## src/rtl/config_pkg.sv

```systemverilog
// System-level clock and baud settings shared by the UART blocks.
package config_pkg;

   localparam int ClkFreqHz      = 100_000_000;
   localparam int BaudRate       = 115_200;
   localparam int UartClksPerBit = ClkFreqHz / BaudRate;

endpackage : config_pkg

```

## src/rtl/uart_pkg.sv

```systemverilog
// Types and constants shared by the UART transmitter and receiver.
package uart_pkg;

   localparam int UartDataBits = 8;
   localparam int UartBitCntW  = $clog2(UartDataBits);

   typedef enum logic [2:0] {
      IDLE   = 3'd0,
      START  = 3'd1,
      DATA   = 3'd2,
      PARITY = 3'd3,
      STOP   = 3'd4
   } tx_state_e;

endpackage : uart_pkg

```

## src/rtl/baud_tick.sv

```systemverilog
// Bit-period counter: counts 0..ClksPerBit-1 and flags the last cycle of each bit.
// Holding i_clear keeps the count at zero so the next bit starts on a full period.
module baud_tick #(
   parameter int ClksPerBit = 868
) (
   input  logic i_clk,
   input  logic i_rst,
   input  logic i_clear,
   output logic o_tick
);

   localparam int              CntW    = $clog2(ClksPerBit);
   localparam logic [CntW-1:0] LastCnt = CntW'(ClksPerBit - 1);

   logic [CntW-1:0] r_count;

   // NOTE: sequential state uses non-blocking assignments so every flop sees pre-edge values.
   always_ff @(posedge i_clk or posedge i_rst) begin
      if (i_rst) begin
         r_count <= '0;
      end else if (i_clear || o_tick) begin
         r_count <= '0;
      end else begin
         r_count <= r_count + CntW'(1);
      end
   end

   assign o_tick = !i_clear && (r_count == LastCnt);

endmodule : baud_tick

```

## src/rtl/uart_tx.sv

```systemverilog
// UART transmitter: pops one byte per frame from the FIFO and sends it 8N1, LSB first.
// Define UART_TX_PARITY_EN to insert an even-parity bit (8E1).
module uart_tx
   import uart_pkg::*;
#(
   parameter int ClksPerBit = config_pkg::UartClksPerBit
) (
   input  logic                    clk_i,
   input  logic                    reset_i,
   input  logic                    have_next_i,
   input  logic [UartDataBits-1:0] data_i,
   output logic                    next_o,
   output logic                    tx_o,
   output logic                    busy_o
);

   localparam logic [UartBitCntW-1:0] LastBit = UartBitCntW'(UartDataBits - 1);

   tx_state_e               r_state;
   tx_state_e               w_state_nxt;
   logic [UartDataBits-1:0] r_shift;
   logic [UartDataBits-1:0] w_shift_nxt;
   logic [UartBitCntW-1:0]  r_bit_cnt;
   logic [UartBitCntW-1:0]  w_bit_cnt_nxt;
   logic                    r_tx;
   logic                    r_next;
   logic                    r_busy;
   logic                    w_tx_nxt;
   logic                    w_next_nxt;
   logic                    w_busy_nxt;
   logic                    w_tick;
   logic                    w_baud_clear;

`ifdef UART_TX_PARITY_EN
   logic r_parity;

   always_ff @(posedge clk_i or posedge reset_i) begin
      if (reset_i) begin
         r_parity <= 1'b0;
      end else if (r_state == IDLE && have_next_i) begin
         r_parity <= ^data_i;
      end
   end
`endif

   // Counter is held at zero while idle so the start bit gets a full period.
   assign w_baud_clear = (r_state == IDLE);

   baud_tick #(
      .ClksPerBit (ClksPerBit)
   ) u_baud_tick (
      .i_clk   (clk_i),
      .i_rst   (reset_i),
      .i_clear (w_baud_clear),
      .o_tick  (w_tick)
   );

   // NOTE: every combinational output gets a default first; a missed branch would infer a latch.
   always_comb begin
      w_state_nxt   = r_state;
      w_shift_nxt   = r_shift;
      w_bit_cnt_nxt = r_bit_cnt;
      w_next_nxt    = 1'b0;

      case (r_state)
         IDLE: begin
            if (have_next_i) begin
               w_state_nxt = START;
               w_shift_nxt = data_i;
               w_next_nxt  = 1'b1;
            end
         end
         START: begin
            if (w_tick) begin
               w_state_nxt   = DATA;
               w_bit_cnt_nxt = '0;
            end
         end
         DATA: begin
            if (w_tick) begin
               w_shift_nxt   = r_shift >> 1;
               w_bit_cnt_nxt = r_bit_cnt + UartBitCntW'(1);
               if (r_bit_cnt == LastBit) begin
`ifdef UART_TX_PARITY_EN
                  w_state_nxt = PARITY;
`else
                  w_state_nxt = STOP;
`endif
               end
            end
         end
`ifdef UART_TX_PARITY_EN
         PARITY: begin
            if (w_tick) begin
               w_state_nxt = STOP;
            end
         end
`endif
         STOP: begin
            if (w_tick) begin
               w_state_nxt = IDLE;
            end
         end
         default: begin
            w_state_nxt = IDLE;
         end
      endcase

      // Outputs are decoded from the upcoming state so the registered pins line up with it.
      w_busy_nxt = (w_state_nxt != IDLE);
      case (w_state_nxt)
         START:   w_tx_nxt = 1'b0;
         DATA:    w_tx_nxt = w_shift_nxt[0];
`ifdef UART_TX_PARITY_EN
         PARITY:  w_tx_nxt = r_parity;
`endif
         default: w_tx_nxt = 1'b1;
      endcase
   end

   always_ff @(posedge clk_i or posedge reset_i) begin
      if (reset_i) begin
         r_state   <= IDLE;
         r_shift   <= '0;
         r_bit_cnt <= '0;
         r_tx      <= 1'b1;
         r_next    <= 1'b0;
         r_busy    <= 1'b0;
      end else begin
         r_state   <= w_state_nxt;
         r_shift   <= w_shift_nxt;
         r_bit_cnt <= w_bit_cnt_nxt;
         r_tx      <= w_tx_nxt;
         r_next    <= w_next_nxt;
         r_busy    <= w_busy_nxt;
      end
   end

   assign tx_o   = r_tx;
   assign next_o = r_next;
   assign busy_o = r_busy;

endmodule : uart_tx

```

## config.mk

```make
export PLATFORM = ihp-sg13g2
export DESIGN_NAME = uart_tx
export DESIGN_NICKNAME = d
export VERILOG_FILES = /design/src/rtl/config_pkg.sv /design/src/rtl/uart_pkg.sv /design/src/rtl/baud_tick.sv /design/src/rtl/uart_tx.sv
export SDC_FILE = /design/constraint.sdc
export NUM_CORES = 1
export LEC_CHECK = 0
export BUFFER_PORTS_ARGS = -buffer_cell sg13g2_buf_2
export CAP_MARGIN = 10
export CORE_MARGIN = 20
export CORE_UTILIZATION = 59
export CTS_BUF_LIST = sg13g2_buf_4
export DETAILED_ROUTE_END_ITERATION = 7
export GPL_TIMING_DRIVEN = 0
export HOLD_SLACK_MARGIN = 0.03
export PLACE_DENSITY = 0.87
export SLEW_MARGIN = 15
export SYNTH_ARGS = -nofsm -noshare
export SYNTH_HDL_FRONTEND = slang
export SYNTH_HIERARCHICAL = 1
export SYNTH_SLANG_ARGS = --single-unit
```

## constraint.sdc

```tcl
create_clock -name clk_i -period 1.6 [get_ports clk_i]
set_input_delay 0.16 -clock clk_i [delete_from_list [all_inputs] [get_ports clk_i]]
set_output_delay 0.16 -clock clk_i [all_outputs]
set_load 0.05 [all_outputs]
```

==> run metrics, run 1 <==
# port buffers 13; Final nets 188; number of I/O pins 14; share of the synthesized area in the top cell type roughly 55%; reg2reg path depth 8; Most used DFF post-synth dfrbpq_1; WHS Path Cells 3; critical path class register to register; cell area after layout between 2000 and 3000 sq um; Total GRT Usage ~5.3%; Final WS setup 0.126 ns; Mean Syn Cell Area between 15 and 20 sq um; Critical Path End Type register; Max Slew Vio Count 0; max-cap viol count 0; Min-Delay Endpoint r_shift[7]; row cnt 16; Place WS -0.111 ns; final setup vio count 0; die footprint between 10000 and 15000 sq um; pwr dens about 420 nW/um^2; Reg2Reg Setup Slack approximately 0.13 ns; Req. time, crit path roughly 1.7 ns; routed wl Metal4 about 160 microns; root buf cell buf_4; Initial DRC Count 54; Yosys reg bits 27; antenna violations before repair 0; status finished clean; Worst slew margin around nine tenths; clk buf depth 2; largest net degree at the start of global routing 9; first-pass GRT wire length roughly 6300 microns; sequential fraction of the synthesis area about 55%; final sum of negative setup slack 0 ns; RR Startpoint u_baud_tick/r_count[0]; Die Y 104 microns; Die W between 100 and 150 microns; hpwl dp approximately 2800 microns; CP max FO 7; H-tree levels 2; # Taps 0; vias in the first global route approximately 1100; Clock Sinks 27; RSZ-0062 raised after global routing no; fmax around 680 MHz; hold path startpoint data_i[7]; synthesized netlist cell count roughly 140; peak supply drop 2.78 mV; drt pass-1 iters 4; CTS Buf Count 5; Pleak 85.7 nW; TritonCTS clock tree built; Slew @ Worst Pin around 0.23 ns; share of post-route cells with drive strength above 1 around 16%; Total Routed Length between 3000 and 4000 microns; synth top area cells dfrbpq_1, nor2_1, o21ai_1; ANT cells 0; wire length on Metal3 1530 microns; Reg area about 1300 sq um; yosys warns 4; max-fanout violation count 0; worst r2r dst r_shift[6]; initial core utilization 62.9%; Final Hold Fails 0; Metal2 wire length between 2000 and 2500 microns; Yosys cell types 28; area of the core between 3000 and 4000 sq um; Filler Cell Count around 170; Hold Buf Count CTS 0; most frequent cell after synthesis dfrbpq_1; vias per cell 6.42; dpl cell area 2570 sq um; RD Place Congestion between 0.4 and 0.5; critical path startpoint category register; DR WL/cell 21.9 microns; worst min-delay path class input pin to register; remaining global-route overflow 0; period utilization about 90%; crit path DAT 1.53 ns; Post-synth top cells dfrbpq_1, nor2_1, inv_1; post-route DRC violation count 0; Netlist Area Pre-Place roughly 2400 sq um; vias between 1000 and 1500; area delta synth->final 12.5%; Post-DRT Antenna Nets 0; Final Skew 0.00356 ns; clock transition at the registers of the reported paths roughly 0.050 ns; area of the multi-input gates around 950 sq um; Clk Latency, worst-skew pair roughly 0.19 ns; Tmin final 1.47 ns; syn_nets about 160; leading area contributor after synthesis dfrbpq_1
## worst max-delay path by stage
stage | end | depth (start not counted) | slack, ns | startpoint
after floorplan | tx_o | 7 | 0.18 | u_baud_tick/r_count[0]
after global placement | tx_o | 7 | -0.08 | u_baud_tick/r_count[0]
after detailed placement | tx_o | 9 | -0.11 | r_state[0]
after CTS | r_shift[4] | 10 | 0.07 | r_state[0]
after global routing | r_shift[4] | 8 | 0.007 | u_baud_tick/r_count[0]
final | r_shift[6] | 8 | 0.13 | u_baud_tick/r_count[0]
## metal layers
metal | vias up | part of all wire, % | track usage [%]
Metal3 | 40 | 40 | 7.37
Metal1 | 572 | - | -
Metal5 | - | 0 | 0
Metal2 | 518 | 56 | 14.8
Metal4 | 0 | 4.2 | 0
## sequential cells by signal, summed over array words and instances, names as in the netlist
signal	count
busy_o	1
r_shift	8
next_o	1
r_state	3
u_baud_tick/r_count	10
r_bit_cnt	3
tx_o	1
## cell families after synthesis
group	count (synthesis)	synth area share, %
AO/OA/AOI/OAI	32	12.9
XOR/XNOR	9	5.42
buffers and inverters	21	6.17
flip-flops	27	54.9
multiplexers	1	0.753
AND/OR/NAND/NOR	54	19.9
## area by class of cell
type,count,area share (%)
plain buffers,5,2.27
clock buffers,5,2.68
clock inverters,1,0.201
inverters,16,3.21
multi-input cells,96,34.9
flip-flops and latches,27,48.8
repair buffers,26,7.96
## worst max-delay path, cell delays in order, from the launching register on
cell and delay (ns):
dfrbpq_1 0.26, and4_1 0.18, nand4_1 0.20, nor2_2 0.14
nand3b_1 0.19, nor2_2 0.13, buf_2 0.13, a22oi_1 0.07
o21ai_1 0.05
## through the flow
step | util, % | hold WS, ns | total power, W | std cells
after floorplan | - | 0.256 | 0.000884 | 144
after global placement | 66.0 | 0.290 | 0.000894 | 157
after detailed placement | 67.1 | 0.294 | 0.000896 | 163
after CTS | 69.9 | 0.117 | 0.00115 | 172
after global routing | 70.8 | 0.133 | 0.00117 | 176
final | 70.8 | 0.136 | 0.00114 | 176
## where the power goes
group / switching, W / internal [W]
registers: 0.000000429 / 0.000864
logic: 0.0000120 / 0.00000831
clock network: 0.000135 / 0.000117
total: 0.000147 / 0.000990
## layout by cell type (no fill, tap or decap), types with 5 or more instances in the layout
master    instances
xnor2_1           5
nand3_1           5
o21ai_1          14
inv_1            17
nor3_1            6
buf_4             6
a21oi_1           9
nand2_1           6
dfrbpq_1         27
buf_1            13
buf_2            16
nor2_1           17
a22oi_1           7
## timing repair
item                                    CTS  global route
resized for setup                         1             2
endpoints found under the setup margin    8            11
setup buffers                             3             4
pin swaps                                 1             2
Power figures use the tool's default switching activity.
==> run 2, diff against run 1 <==
--- a/config.mk
+++ b/config.mk
@@ -7,7 +7,6 @@
 export LEC_CHECK = 0
 export BUFFER_PORTS_ARGS = -buffer_cell sg13g2_buf_2
 export CAP_MARGIN = 10
-export CORE_MARGIN = 20
 export CORE_UTILIZATION = 59
 export CTS_BUF_LIST = sg13g2_buf_4
 export DETAILED_ROUTE_END_ITERATION = 7
==> run 2 against run 1 <==
Net effect:
- global-route usage rose by 0.71 points
- power about the same
- cell area is essentially flat
- first-iteration DRC count fell by 17%
- non-clock buffer count is 1 higher
- worst hold slack got worse by 0.010 ns
- combinational power about the same
- clock-buffer cell count did not move
- maximum frequency up 0.21%
- flip-flop and latch count unchanged
==> run metrics, run 2 (synthesis gave the netlist of run 1 again) <==
reg2reg path depth 8; post-route DRC violation count 0; Final Skew about 0.0031 ns; Final Hold Fails 0; first-pass GRT wire length 6260 microns; Total GRT Usage 5.99%; Slew @ Worst Pin roughly 0.23 ns; Worst slew margin about 91%; crit path DAT between 1.5 and 2 ns; die footprint approximately 10000 sq um; Metal2 Use GR around 16%; Metal3 Use GR between 8 and 9%; Final nets ~190; final hold slack 0.125 ns; Metal4 usage 0%; Clk Latency, worst-skew pair 0.19 ns; Reg with most FFs u_baud_tick/r_count; critical path class register to register; Total Routed Length ~3800 microns; Critical Path End Type register; vias in the first global route 1059; RR Startpoint u_baud_tick/r_count[0]; H-tree levels 2; max-fanout violation count 0; drt pass-1 iters 4; Req. time, crit path ~1.7 ns; TritonCTS clock tree built; clk buf depth 2; Initial DRC Count 45; cell area after layout approximately 2700 sq um; RD Place Congestion ~0.47; vias between 1000 and 1500; max-cap viol count 0; CP max FO 7; critical path startpoint category register; biggest regs u_baud_tick/r_count: 10 flops, r_shift: 8 flops; area delta synth->final 12.6%; Pleak roughly 86 nW; Largest register FFs 10; period utilization between 90% and 100%; vias per cell 6.42; Max Slew Vio Count 0; area of the core 3830 sq um; Post-Route Utilization slightly above 70%; largest net degree at the start of global routing 9; commonest cells after routing, fill and taps aside dfrbpq_1, nor2_1, inv_1, buf_2, buf_1; crit path from u_baud_tick/r_count[0]; root buf cell buf_4; # port buffers 13; clock transition at the registers of the reported paths 0.05 ns; peak supply drop between 2 and 3 mV; GRT Max-Usage Layer Metal2; share of post-route cells with drive strength above 1 between 10% and 20%; worst r2r dst r_shift[2]; # Taps 0; antenna violations before repair 0; status finished clean; pwr dens between 400 and 500 nW/um^2; final setup vio count 0; worst min-delay path class input pin to register; Die W roughly 100 microns; initial core utilization between 60% and 70%; hpwl dp 2790 microns; row cnt 16; remaining global-route overflow 0; Reg2Reg Setup Slack 0.13 ns; ANT cells 0; dpl cell area about 2600 sq um; Clock Sinks 27; fmax a little under 700 MHz; Die Y a little under 100 microns; Tmin final between 1 and 1.5 ns; DR WL/cell between 20 and 25 microns; Hold Buf Count CTS 0; CTS Buf Count 5; commonest non-fill, non-tap cell in the layout dfrbpq_1; CP Capture Point r_shift[2]; number of I/O pins 14; Post-DRT Antenna Nets 0; final sum of negative setup slack 0 ns
run 2: changes by cell type in the layout (fill, tap and decap cells not counted):
| cell | change |
|---|---|
| buf_1 | +2 |
| buf_2 | -1 |
| nor2_1 | +1 |
| nor2_2 | -1 |
run 2: power by group:
part / internal [W] / switching (W)
Sequential: 0.000865 / 0.000000408
Clock: 0.000117 / 0.000134
Combinational: 0.00000832 / 0.0000123
Total: 0.000990 / 0.000147
run 2: what timing repair did:
item | in CTS | in global routing
pin swaps | 1 | 3
endpoints found under the setup margin | 10 | 11
setup buffers | 2 | 6
resized for setup | 1 | 1
run 2: critical path, cell delays in order (launching register included):
cell	delay (ns)
dfrbpq_1	0.25
and4_1	0.18
nand4_1	0.20
nor2_2	0.17
nand3b_1	0.17
nor2_2	0.11
buf_1	0.13
a22oi_1	0.08
o21ai_1	0.06
run 2: how the worst min path moves through the flow:
stage                     startpoint    endpoint  cells after the start  slack [ns]
after floorplan            data_i[7]  r_shift[7]                      2        0.26
after global placement    r_shift[5]  r_shift[5]                      2        0.29
after detailed placement  r_shift[3]  r_shift[3]                      2        0.29
after CTS                  data_i[7]  r_shift[7]                      3        0.12
after global routing       data_i[7]  r_shift[7]                      3        0.12
final                      data_i[7]  r_shift[7]                      3        0.13
run 2: routing by layer:
| layer | up-vias | wire, microns |
|---|---|---|
| Metal5 | - | 0 |
| Metal4 | 0 | 210 |
| Metal3 | 47 | 1560 |
| Metal2 | 515 | 2050 |
| Metal1 | 574 | - |
run 2: final cells by class:
class | instances | area [sq um]
Buffer | 5 | 61.7
Clock buffer | 5 | 72.6
Clock inverter | 1 | 5.44
Fill cell | 167 | 1120
Inverter | 16 | 87.1
Multi-Input combinational cell | 96 | 943
Sequential cell | 27 | 1320
Timing Repair Buffer | 27 | 221
run 2: per-stage QoR:
| stage | instances | worst slack (ns) | total power [W] |
|---|---|---|---|
| 6_report | 177 | 0.129 | 0.00114 |
| 5_1_grt | 177 | -0.00352 | 0.00117 |
| 4_1_cts | 171 | 0.0342 | 0.00115 |
| 3_5_place_dp | 163 | -0.185 | 0.000897 |
| 3_3_place_gp | 157 | -0.0915 | 0.000894 |
| 2_1_floorplan | 144 | 0.181 | 0.000884 |
==> run 3, diff against run 2 <==
--- a/config.mk
+++ b/config.mk
@@ -5,7 +5,7 @@
 export SDC_FILE = /design/constraint.sdc
 export NUM_CORES = 1
 export LEC_CHECK = 0
-export BUFFER_PORTS_ARGS = -buffer_cell sg13g2_buf_2
+export BUFFER_PORTS_ARGS = -buffer_cell sg13g2_buf_4
 export CAP_MARGIN = 10
 export CORE_UTILIZATION = 59
 export CTS_BUF_LIST = sg13g2_buf_4
==> run 3 against run 2 <==
Net effect:
- worst hold slack worse by 0.0058 ns
- maximum frequency is 0.97% lower
- non-clock buffer count is 3 lower
- die area stayed put
- critical path type unchanged
- global-route usage is 0.11 points lower
- setup slack worse by 0.014 ns
- sequential share of layout area is 1.2 points lower
- combinational power is 26% higher
- largest cell class unchanged
- first-iteration DRC count is 69% higher
- via count is 3.1% lower
- register-to-register slack hardly changed
- clock skew is 0.0030 ns higher
==> run metrics, run 3 (synthesis gave the netlist of run 1 again) <==
CTS Buf Count 5; wire length on Metal3 approximately 1500 microns; area delta synth->final 15.4%; Final nets approximately 190; Worst slew margin ~91%; H-tree levels 2; CP cell instances and4_1, nand4_1, nor2_2, nand3b_1, buf_1, nor3_1, a21oi_1, o21ai_1; area of the core roughly 3800 sq um; number of I/O pins 14; Total Routed Length 3820 microns; TritonCTS clock tree built; critical path startpoint category register; DR WL/cell roughly 22 microns; critical path class register to register; Hold Buf Count CTS 0; fmax between 600 and 700 MHz; post-route DRC violation count 0; worst min-delay path class input pin to register; root buf cell buf_4; drt pass-1 iters 4; Critical Path End Type register; Max Slew Vio Count 0; status finished clean; clock transition at the registers of the reported paths about 0.050 ns; largest stage delay on the critical path about 0.26 ns; Metal2 wire length 2210 microns; Filler Cell Count 183; Slew @ Worst Pin roughly 0.23 ns; commonest cells after routing, fill and taps aside dfrbpq_1, buf_4, inv_1, nor2_1, o21ai_1; routed wl Metal4 approximately 110 microns; vias per cell about 6.3; Reg with most FFs u_baud_tick/r_count; Largest register FFs 10; total power draw between 0.001 and 0.0015 W; vias in the first global route approximately 1100; final hold slack approximately 0.12 ns; # Taps 0; share of post-route cells with drive strength above 1 16.1%; max-cap viol count 0; final setup vio count 0; row cnt 16; Post-DRT Antenna Nets 0; Initial DRC Count 76; area of the multi-input gates between 900 and 1000 sq um; max-fanout violation count 0; clk buf depth 2; biggest regs u_baud_tick/r_count: 10 flops, r_shift: 8 flops; Clk Latency, worst-skew pair about 0.2 ns; remaining global-route overflow 0; pwr dens between 400 and 500 nW/um^2; crit path DAT 1.55 ns; CP max FO 7; Tmin final between 1 and 1.5 ns; initial core utilization 62.9%; Clock Sinks 27; RD Place Congestion around 0.46; largest net degree at the start of global routing 9; vias around 1100; Final Hold Fails 0; final sum of negative setup slack 0 ns; peak supply drop between 3 and 4 mV; commonest non-fill, non-tap cell in the layout dfrbpq_1; Die Y between 90 and 100 microns; cell area after layout 2780 sq um; Reg area approximately 1300 sq um; Pleak 80.6 nW; first-pass GRT wire length between 6000 and 7000 microns; RSZ-0062 raised after global routing no; die footprint between 9000 and 10000 sq um; Final Skew 0.00612 ns; placed cells ~160; Critical-path top delay cell dfrbpq_1; dpl cell area 2640 sq um; Non-Filler Instances between 150 and 200; Die W slightly below 100 microns; period utilization between 90% and 100%; hpwl dp 2900 microns; Total GRT Usage under 10%; antenna violations before repair 0; Req. time, crit path roughly 1.7 ns; ANT cells 0; # port buffers 13
-- run 3: changes by cell type in the layout (fill, tap and decap cells not counted) --
cell / before / now
buf_8: 1 / 2
nor2_1: 18 / 17
nor2_2: 3 / 4
buf_2: 15 / 2
buf_4: 6 / 19
buf_1: 15 / 11
-- run 3: timing repair --
action	4_1_cts	5_1_grt
setup buffers	1	4
pin swaps	1	2
setup endpoints to repair	9	11
resized for setup	1	2
-- run 3: final timing paths --
path	start	end	cells past startpoint	slack (ns)
setup reg to reg	u_baud_tick/r_count[0]	r_bit_cnt[2]	8	0.11
hold reg to reg	r_shift[7]	r_shift[7]	2	0.31
max in group asynchronous	reset_i	r_bit_cnt[1]	4	0.83
min in group asynchronous	reset_i	r_shift[6]	2	0.20
hold / removal	data_i[7]	r_shift[7]	3	0.12
setup / recovery	u_baud_tick/r_count[0]	r_bit_cnt[2]	8	0.11
-- run 3: power by group --
group,switching [W],internal (W)
logic,0.0000124,0.0000136
registers,0.000000360,0.000864
clock network,0.000141,0.000118
total,0.000154,0.000995
-- run 3: area by class of cell --
type                    count  share of cell area (%)
inverters                  16                    3.13
repair buffers             24                    10.3
multi-input cells          96                    34.0
plain buffers               5                    2.22
clock buffers               5                    2.61
clock inverters             1                   0.196
flip-flops and latches     27                    47.5
-- run 3: worst max-delay path: cells and delay by family (launching register included) --
family / cells / cell delay, ns
buffers and inverters: 1 / 0.11
AO/OA/AOI/OAI: 2 / 0.16
AND/OR/NAND/NOR: 5 / 0.83
flip-flops: 1 / 0.26
-- run 3: per-layer routing --
layer	global-route usage [%]	part of all wire, %
Metal5	0	0
Metal4	0	2.8
Metal3	8.43	39
Metal2	16.1	58
-- run 3: through the flow --
step	setup slack, ns	utilization (%)
6_report	0.115	72.6
5_1_grt	0.00549	72.6
4_1_cts	0.0457	71.7
3_5_place_dp	-0.124	69.0
3_3_place_gp	-0.0699	67.9
2_1_floorplan	0.181	-
